## config.mk

```make
export PLATFORM = asap7
export DESIGN_NAME = uart_rx_byte
export DESIGN_NICKNAME = d
export VERILOG_FILES = /design/src/rtl/uart_rx_byte.sv
export SDC_FILE = /design/constraint.sdc
export NUM_CORES = 1
export LEC_CHECK = 0
export ABC_AREA = 1
export BUFFER_PORTS_ARGS = -buffer_cell BUFx2_ASAP7_75t_R
export CAP_MARGIN = 10
export CELL_PAD_IN_SITES_DETAIL_PLACEMENT = 0
export CELL_PAD_IN_SITES_GLOBAL_PLACEMENT = 2
export CORE_MARGIN = 1.2
export CORE_UTILIZATION = 45
export CORNER = TC
export DETAILED_ROUTE_END_ITERATION = 16
export PLACE_DENSITY = 0.87
export RECOVER_POWER = 100
export SETUP_SLACK_MARGIN = 40.0
export SYNTH_ARGS = -nofsm -noshare
export SYNTH_HDL_FRONTEND = slang
export SYNTH_SLANG_ARGS = --single-unit
```

## constraint.sdc

```tcl
# times in ps, capacitances in fF
create_clock -name clk -period 700 [get_ports clk]
set_input_delay 140 -clock clk [delete_from_list [all_inputs] [get_ports clk]]
set_output_delay 140 -clock clk [all_outputs]
set_load 2 [all_outputs]
```

## src/rtl/uart_rx_byte.sv

```systemverilog
`default_nettype none
// ============================================================================
// Module      : uart_rx_byte
// Description : 8N1 UART receiver (LSB first, idle high). Recovers each byte
//               from the serial line and presents it on a parallel bus with a
//               level valid/ack handshake. Flags bad stop bits and bytes
//               dropped while the consumer still holds an unacknowledged byte.
// Revision    : 1.0 - initial release
// ============================================================================
module uart_rx_byte #(
    parameter int CLKS_PER_BIT = 2320
) (
    input  logic       clk,
    input  logic       rst_n,
    input  logic       rx,
    output logic [7:0] data_out,
    output logic       data_valid,
    input  logic       data_ack,
    output logic       frame_err,
    output logic       overrun,
    output logic       busy
);

    // Start-bit mid-sample offset; derived from the bit period, never overridden.
    localparam int HALF_BIT = CLKS_PER_BIT / 2;
    // Baud counter only has to reach CLKS_PER_BIT-1.
    localparam int CNT_W    = (CLKS_PER_BIT > 1) ? $clog2(CLKS_PER_BIT) : 1;

    localparam logic [CNT_W-1:0] c_half_last = CNT_W'(HALF_BIT - 1);
    localparam logic [CNT_W-1:0] c_bit_last  = CNT_W'(CLKS_PER_BIT - 1);

    typedef enum logic [2:0] {
        S_IDLE      = 3'd0,
        S_START     = 3'd1,
        S_DATA      = 3'd2,
        S_STOP      = 3'd3,
        S_WAIT_IDLE = 3'd4
    } state_t;

    state_t           r_state;
    state_t           w_next_state;
    logic             r_sync1;
    logic             r_sync2;
    logic             w_rx_s;
    logic [CNT_W-1:0] r_cnt;
    logic [2:0]       r_bit_idx;
    logic [7:0]       r_shift;
    logic [7:0]       r_data_out;
    logic             r_data_valid;
    logic             r_frame_err;
    logic             r_overrun;
    logic             w_shift_en;
    logic             w_good_byte;
    logic             w_bad_stop;
    logic             w_cnt_clr;

    assign w_rx_s = r_sync2;

    // Two-flop synchronizer for the asynchronous serial line; resets to idle level.
    always_ff @(posedge clk or negedge rst_n) begin
        if (!rst_n) begin
            r_sync1 <= 1'b1;
            r_sync2 <= 1'b1;
        end else begin
            r_sync1 <= rx;
            r_sync2 <= r_sync1;
        end
    end

    // State register.
    always_ff @(posedge clk or negedge rst_n) begin
        if (!rst_n) begin
            r_state <= S_IDLE;
        end else begin
            r_state <= w_next_state;
        end
    end

    // Next-state decode plus the per-cycle sample strobes that drive the datapath.
    always_comb begin
        w_next_state = r_state;
        w_shift_en   = 1'b0;
        w_good_byte  = 1'b0;
        w_bad_stop   = 1'b0;
        case (r_state)
            S_IDLE: begin
                if (!w_rx_s) begin
                    w_next_state = S_START;
                end
            end
            S_START: begin
                // Mid-start-bit check: a line that has gone high again was a glitch.
                if (r_cnt == c_half_last) begin
                    w_next_state = w_rx_s ? S_IDLE : S_DATA;
                end
            end
            S_DATA: begin
                if (r_cnt == c_bit_last) begin
                    w_shift_en = 1'b1;
                    if (r_bit_idx == 3'd7) begin
                        w_next_state = S_STOP;
                    end
                end
            end
            S_STOP: begin
                // Leave at the stop-bit centre so a zero-gap next start bit is caught.
                if (r_cnt == c_bit_last) begin
                    if (w_rx_s) begin
                        w_good_byte  = 1'b1;
                        w_next_state = S_IDLE;
                    end else begin
                        w_bad_stop   = 1'b1;
                        w_next_state = S_WAIT_IDLE;
                    end
                end
            end
            S_WAIT_IDLE: begin
                // A held-low (break) line must not look like a stream of start bits.
                if (w_rx_s) begin
                    w_next_state = S_IDLE;
                end
            end
            default: begin
                w_next_state = S_IDLE;
            end
        endcase
    end

    // Counter restarts on every state change and at every data-bit sample;
    // it is parked at zero in the states that do not time anything.
    assign w_cnt_clr = (w_next_state != r_state) || w_shift_en ||
                       (r_state == S_IDLE) || (r_state == S_WAIT_IDLE);

    // Baud counter.
    always_ff @(posedge clk or negedge rst_n) begin
        if (!rst_n) begin
            r_cnt <= '0;
        end else if (w_cnt_clr) begin
            r_cnt <= '0;
        end else begin
            r_cnt <= r_cnt + CNT_W'(1);
        end
    end

    // Bit index and shift register; new bit enters the MSB so the LSB lands in bit 0.
    always_ff @(posedge clk or negedge rst_n) begin
        if (!rst_n) begin
            r_bit_idx <= 3'd0;
            r_shift   <= 8'h00;
        end else begin
            if (r_state == S_START) begin
                r_bit_idx <= 3'd0;
            end else if (w_shift_en) begin
                r_bit_idx <= r_bit_idx + 3'd1;
            end
            if (w_shift_en) begin
                r_shift <= {w_rx_s, r_shift[7:1]};
            end
        end
    end

    // Output handshake: load on a good byte when the slot is free or being
    // acknowledged this cycle, otherwise report an overrun and keep the old byte.
    always_ff @(posedge clk or negedge rst_n) begin
        if (!rst_n) begin
            r_data_out   <= 8'h00;
            r_data_valid <= 1'b0;
            r_frame_err  <= 1'b0;
            r_overrun    <= 1'b0;
        end else begin
            r_frame_err <= w_bad_stop;
            r_overrun   <= w_good_byte && r_data_valid && !data_ack;
            if (w_good_byte && (!r_data_valid || data_ack)) begin
                r_data_out   <= r_shift;
                r_data_valid <= 1'b1;
            end else if (r_data_valid && data_ack) begin
                r_data_valid <= 1'b0;
            end
        end
    end

    assign data_out   = r_data_out;
    assign data_valid = r_data_valid;
    assign frame_err  = r_frame_err;
    assign overrun    = r_overrun;
    assign busy       = (r_state != S_IDLE);

endmodule
`default_nettype wire

```

==> impl_metrics.csv, run 1 <==
group,metric,value,unit
cts,cts_setup_buffers,0,
route,drc_errors,0,
yosys,synth_ff_type,"DFFASRHQNx1",
final_layout,n_fill_cell,396,
yosys,synth_common_cells,"39 x DFFASRHQNx1, 35 x INVx1, 22 x NAND2x1",
setup_path,cp-endpoint,"r_cnt[10]$_DFF_PN0_",
sta,setup_viol_count_final,0,
placement,gp_congestion,0.530,
sta,rsz0062_at_grt,"false",
floorplanning,start_util,47.1,%
sta,slew_viol_final,0,
worst_hold_path,hold_class,"reg -> reg",
final_layout,diodes,0,
cts,clock_path_buffers,2,
setup_path,cp_max_fo,13,
setup_path,critPathBufInv,1,
yosys,syn_inst,211,
sta,tns,0,ps
grt,overflow,0,
cts,cts.htree.levels,2,
final_layout,multi_input_area,14.2,um^2
final_layout,drive_gt1_share,22.6,%
final_layout,regArea,14.8,um^2
worst_hold_path,hp-start,"r_sync1$_DFF_PN1_",
route,num_vias,1777,
sta,fin_crit,410,ps
route,ant_nets,0,
setup_path,r2r_slack,290,ps
cts,clk-insertion-delay-late,53,ps
route,routed_wl,425,um
cts,ctsResizeCount,0,
setup_path,cpMostUsedCell,"NAND2x1",
route,firstDrtPassIters,2,
cts,path_clk_slew,36,ps
cts,clockRootBuffer,"BUFx2",
power_and_ir_drop,p_leak,0.0271,uW
yosys,synthTopCellsByArea,"DFFASRHQNx1 47%, NAND2x1 6.1%, NOR2x2 5.5%",
yosys,synth_top_cell_area_share,46.6,%
yosys,yosysSeqAreaShare,46.6,%
yosys,yosysMostFrequentCell,"DFFASRHQNx1",
sta,fmax,2.44,GHz
sta,relSlewSlack,40.4,%
placement,portBuffers,15,
floorplanning,rows,30,
yosys,async_flop_share,100,%
setup_path,critPathTopFamily,"simple AND/OR/NAND/NOR gates",
yosys,ys_seq_elements,39,
floorplanning,die_x,10.8,um
route,routed_via_density,5.45,
yosys,yosysWarningCount,1,
sta,fin_crit_sh,58.5,%
sta,fin_skew,5.13,ps
cts,ctsHoldBuffers,0,
setup_path,path_cells,"INVx1 -> NAND2x2 -> NOR2x2 -> NAND2x1 -> NOR2x1 -> OAI21x1 -> NAND2x1 -> NOR2x1 -> NAND2x1 -> NOR2x2",
sta,finalHoldViolCount,0,
setup_path,crit_type,"reg -> reg",
cts,cts_made_buffers,5,
placement,dp_hpwl,331,um
final_layout,area_delta_synth_final,13.6,%
job,max_cap_violations,0,
power_and_ir_drop,power_density,2380,mW/mm^2
yosys,yosysTopAreaCell,"DFFASRHQNx1",
grt,first_global_vias,1613,
route,drt_iter0_drc,19,
setup_path,r2r_end,"r_cnt[10]$_DFF_PN0_",
setup_path,worstPathRequired,750,ps
route,wl_per_cell,1.30,um
setup_path,reg2regPathDepth,10,
setup_path,max_stage_delay,92,ps
yosys,syn_area_per_cell,0.150,um^2
final_layout,final_nets,269,
cts,cts_sinks,39,
floorplanning,ioPinCount,16,
floorplanning,die_h,10.8,um
setup_path,critPathSlowestCell,"NAND2x1",
grt,grtUsageTotal,5.01,%
setup_path,startpoint,"r_cnt[8]$_DFF_PN0_",
outcome,status,"complete, no violations",
setup_path,cp-start-kind,"register",
sta,tightest_slew,191,ps
floorplanning,core,67.4,um^2
floorplanning,dieArea,117,um^2
setup_path,cp.depth,10,
grt,grt_max_degree,40,
cts,cts_tree,"built",
grt,grt_first_pass_wirelength,729,um
yosys,synth.cell_area,31.7,um^2
setup_path,crit_arrival,460,ps
setup_path,crit_path_end_kind,"register",
power_and_ir_drop,peakVddDrop,0.00112,V
yosys,synth.distinct_cells,28,
sta,hold_slack,44.9,ps
setup_path,r2r_start,"r_cnt[8]$_DFF_PN0_",
==> worst min-delay path by stage <==
stage | end | cells after the start
2_1_floorplan | r_sync2$_DFF_PN1_ | 1
3_3_place_gp | r_sync2$_DFF_PN1_ | 1
3_5_place_dp | r_sync2$_DFF_PN1_ | 1
4_1_cts | r_sync2$_DFF_PN1_ | 1
5_1_grt | r_sync2$_DFF_PN1_ | 1
6_report | r_sync2$_DFF_PN1_ | 1
==> worst register-to-register path: stages, from the launching register on <==
cell         delay (ps)
DFFASRHQNx1          81
INVx1                36
NAND2x2              16
NOR2x2               11
NAND2x1              16
NOR2x1               56
OAI21x1              27
NAND2x1              20
NOR2x1               18
NAND2x1              92
NOR2x2               34
==> report_power, final <==
group	internal, uW	switching, uW	leakage [uW]	total (uW)
clock network	18.6	21.8	0.000964	40.4
registers	41.9	0.0993	0.00630	42.0
logic	0.341	3.06	0.0198	3.42
total	60.9	25.0	0.0271	85.9
==> metal layers <==
layer	track usage (%)	share of wire, %	up-vias	routed length [um]
M1	-	-	719	-
M2	12.1	44	993	188
M7	0	0	-	0
M6	0	0	0	0
M3	8.98	45	56	193
M5	1.51	2.6	0	11
M4	2.06	7.5	9	32
==> cell type report <==
| cell class | instances | share of cell area (%) |
|---|---|---|
| Sequential cell | 39 | 41.0 |
| Multi-Input combinational cell | 128 | 39.5 |
| Tap cell | 60 | 4.86 |
| Tie cell | 39 | 4.73 |
| Inverter | 37 | 4.53 |
| Timing Repair Buffer | 15 | 3.04 |
| Clock buffer | 7 | 2.06 |
| Clock inverter | 1 | 0.202 |
==> state kept, by name, indices dropped and copies added, names as in the netlist <==
signal	flops
data_valid	1
r_state	3
frame_err	1
r_sync2	1
r_cnt	12
r_shift	8
data_out	8
r_sync1	1
overrun	1
r_bit_idx	3
==> kinds of logic after synthesis <==
family	count (synthesis)	synth area share (%)
AO/OA/AOI/OAI	31	10.8
XOR/XNOR	8	4.05
buffers and inverters	43	7.77
flip-flops	39	46.6
other	1	0.138
AND/OR/NAND/NOR	89	30.7
==> through the flow <==
stage,worst slack [ps],total power (uW),cell area (um^2),util [%],std cells
6_report,290,85.9,36.0,53.5,326
5_1_grt,271,88.9,36.0,53.5,326
3_5_place_dp,357,47.0,35.4,52.6,318
3_3_place_gp,361,47.0,35.4,52.6,318
4_1_cts,354,86.6,36.2,53.8,326
2_1_floorplan,385,45.4,33.4,-,249
==> cells in the final DEF (no fill, tap or decap), types with 2 or more instances in the layout <==
master / count
NAND3x2: 2
AOI21x1: 3
NAND2x1: 24
AO21x1: 11
BUFx2: 20
XNOR2x2: 2
XOR2x2: 6
OA21x2: 2
NOR2x1: 14
OAI21x1: 13
AND2x2: 7
NOR2x2: 11
NOR3x1: 3
AND3x1: 19
INVx1: 36
NAND3x1: 4
NAND2x2: 3
TIEHIx1: 39
DFFASRHQNx1: 39
No activity file was read; power rests on OpenSTA's default activity.
==> run 2, diff against run 1 <==
--- a/config.mk
+++ b/config.mk
@@ -11,10 +11,10 @@
 export CELL_PAD_IN_SITES_DETAIL_PLACEMENT = 0
 export CELL_PAD_IN_SITES_GLOBAL_PLACEMENT = 2
 export CORE_MARGIN = 1.2
-export CORE_UTILIZATION = 45
+export CORE_UTILIZATION = 42
 export CORNER = TC
 export DETAILED_ROUTE_END_ITERATION = 16
-export PLACE_DENSITY = 0.87
+export PLACE_DENSITY = 0.82
 export RECOVER_POWER = 100
 export SETUP_SLACK_MARGIN = 40.0
 export SYNTH_ARGS = -nofsm -noshare
==> constraint.sdc (replaced) <==
# times in ps, capacitances in fF
create_clock -name clk -period 410 [get_ports clk]
set_input_delay 82 -clock clk [delete_from_list [all_inputs] [get_ports clk]]
set_output_delay 82 -clock clk [all_outputs]
set_load 2 [all_outputs]
==> impl_metrics.csv, run 2 (same netlist as run 1, synthesis figures left out) <==
group,metric,value,unit
floorplanning,rows,31,
power_and_ir_drop,finalPower,147,uW
cts,ctsHoldBuffers,0,
grt,busiest_layer,"M2",
final_layout,area_delta_synth_final,14.4,%
cts,path_clk_slew,36,ps
route,num_vias,1771,
outcome,status,"complete, no violations",
setup_path,cp_max_fo,16,
grt,overflow,0,
setup_path,path_cells,"INVx1 -> NAND2x2 -> NOR2x2 -> NAND2x1 -> NOR2x2 -> AND3x1 -> OA21x2 -> NAND2x1 -> OAI21x1",
placement,portBuffers,15,
route,routed_via_density,5.38,
cts,cts_sinks,39,
route,routed_wl,433,um
grt,first_global_vias,1646,
route,firstDrtPassIters,2,
placement,dp.cells,321,
setup_path,r2r_slack,52,ps
floorplanning,ioPinCount,16,
final_layout,diodes,0,
final_layout,n_fill_cell,402,
cts,cts.htree.levels,2,
cts,clock_path_buffers,2,
sta,tightest_slew,178,ps
setup_path,reg2regPathDepth,9,
sta,slew_viol_final,0,
setup_path,max_stage_delay,82,ps
power_and_ir_drop,p_leak,0.0273,uW
cts,clk-insertion-delay-late,53,ps
power_and_ir_drop,power_density,4060,mW/mm^2
setup_path,crit_arrival,393,ps
sta,fin_crit_sh,87.4,%
worst_hold_path,hp-start,"rx",
route,wl_per_cell,1.32,um
cts,cts_setup_buffers,0,
final_layout,drive_gt1_share,23.6,%
grt,grtUsagem2,10.4,%
final_layout,largest_reg_flops,12,
route,ant_nets,0,
setup_path,critPathSlowestCell,"DFFASRHQNx1",
route,drc_errors,0,
setup_path,r2r_start,"r_cnt[8]$_DFF_PN0_",
route,drt_iter0_drc,51,
sta,fin_skew,5.10,ps
setup_path,crit_path_end_kind,"register",
floorplanning,start_util,43.9,%
final_layout,top_register,"r_cnt",
sta,tns,0,ps
worst_hold_path,worstHoldEndpoint,"r_sync1$_DFF_PN1_",
final_layout,final_nets,270,
setup_path,crit_type,"reg -> reg",
floorplanning,core,72.3,um^2
cts,clockRootBuffer,"BUFx2",
grt,grt_first_pass_wirelength,738,um
job,max_cap_violations,0,
worst_hold_path,hold_class,"in -> reg",
grt,use_m4,1.80,%
grt,grtUsageTotal,4.73,%
cts,ctsResizeCount,0,
grt,use_m3,9.33,%
cts,cts_tree,"built",
floorplanning,dieArea,123,um^2
floorplanning,die_x,11.1,um
power_and_ir_drop,peakVddDrop,0.00172,V
grt,grt_max_degree,40,
sta,hold_slack,22.3,ps
placement,dp_hpwl,329,um
setup_path,r2r_end,"data_out[4]$_DFFE_PN0P_",
setup_path,worstPathRequired,445,ps
final_layout,instances_no_fill,329,
setup_path,cp-start-kind,"register",
sta,finalHoldViolCount,0,
sta,fmax,2.79,GHz
sta,fin_crit,358,ps
sta,setup_viol_count_final,0,
sta,rsz0062_at_grt,"false",
floorplanning,die_h,11.1,um
cts,cts_made_buffers,5,
sta,relSlewSlack,44.5,%
worst_hold_path,holdPathStages,1,
placement,gp_congestion,0.505,
final_layout,final_cell_mix,"39 x DFFASRHQNx1, 39 x TIEHIx1, 36 x INVx1, 23 x NAND2x1, 21 x BUFx2",
==> run 2: cell count changes in the layout (fill, tap and decap cells not counted), sizes merged <==
cell  delta
BUF      +1
==> run 2: how the worst max path moves through the flow <==
stage	cells past startpoint	slack, ps	startpoint	endpoint
4_1_cts	9	67	r_cnt[8]$_DFF_PN0_	data_out[4]$_DFFE_PN0P_
6_report	9	52	r_cnt[8]$_DFF_PN0_	data_out[4]$_DFFE_PN0P_
5_1_grt	9	34	r_cnt[8]$_DFF_PN0_	data_out[4]$_DFFE_PN0P_
2_1_floorplan	11	95	r_cnt[8]$_DFF_PN0_	data_out[6]$_DFFE_PN0P_
3_3_place_gp	9	68	r_cnt[8]$_DFF_PN0_	data_out[3]$_DFFE_PN0P_
3_5_place_dp	9	70	r_cnt[8]$_DFF_PN0_	data_out[4]$_DFFE_PN0P_
==> run 2: power by group <==
| group | internal, uW | switching, uW | leakage, uW |
|---|---|---|---|
| clock network | 31.8 | 37.7 | 0.000964 |
| logic | 0.584 | 5.27 | 0.0201 |
| registers | 71.6 | 0.158 | 0.00630 |
| total | 104 | 43.2 | 0.0273 |
==> run 2: cell type report <==
type	count	area [um^2]	share of cell area (%)
flip-flops and latches	39	14.8	40.8
inverters	37	1.63	4.50
multi-input cells	128	14.4	39.6
well taps	62	1.81	4.98
tie cells	39	1.71	4.70
repair buffers	16	1.17	3.22
clock inverters	1	0.0729	0.201
clock buffers	7	0.744	2.05
==> run 2: through the flow <==
stage               utilization [%]  cell area [um^2]  worst slack (ps)
floorplan                         -              33.4              94.5
global placement               49.2              35.6              68.1
detailed placement             49.2              35.6              70.4
CTS                            50.3              36.4              66.6
global route                   50.2              36.3              33.6
finish                         50.2              36.3              51.6
==> run 2: routing by layer <==
| layer | routed length (um) | vias up |
|---|---|---|
| M1 | - | 721 |
| M2 | 191 | 995 |
| M3 | 206 | 45 |
| M4 | 25 | 10 |
| M5 | 10 | 0 |
| M6 | 0 | 0 |
| M7 | 0 | - |
==> run 2: critical path, delay by kind of cell (launching register included) <==
family                 cells  cell delay, ps
AND/OR/NAND/NOR            6             145
flip-flops                 1              82
AO/OA/AOI/OAI              2              69
buffers and inverters      1              37
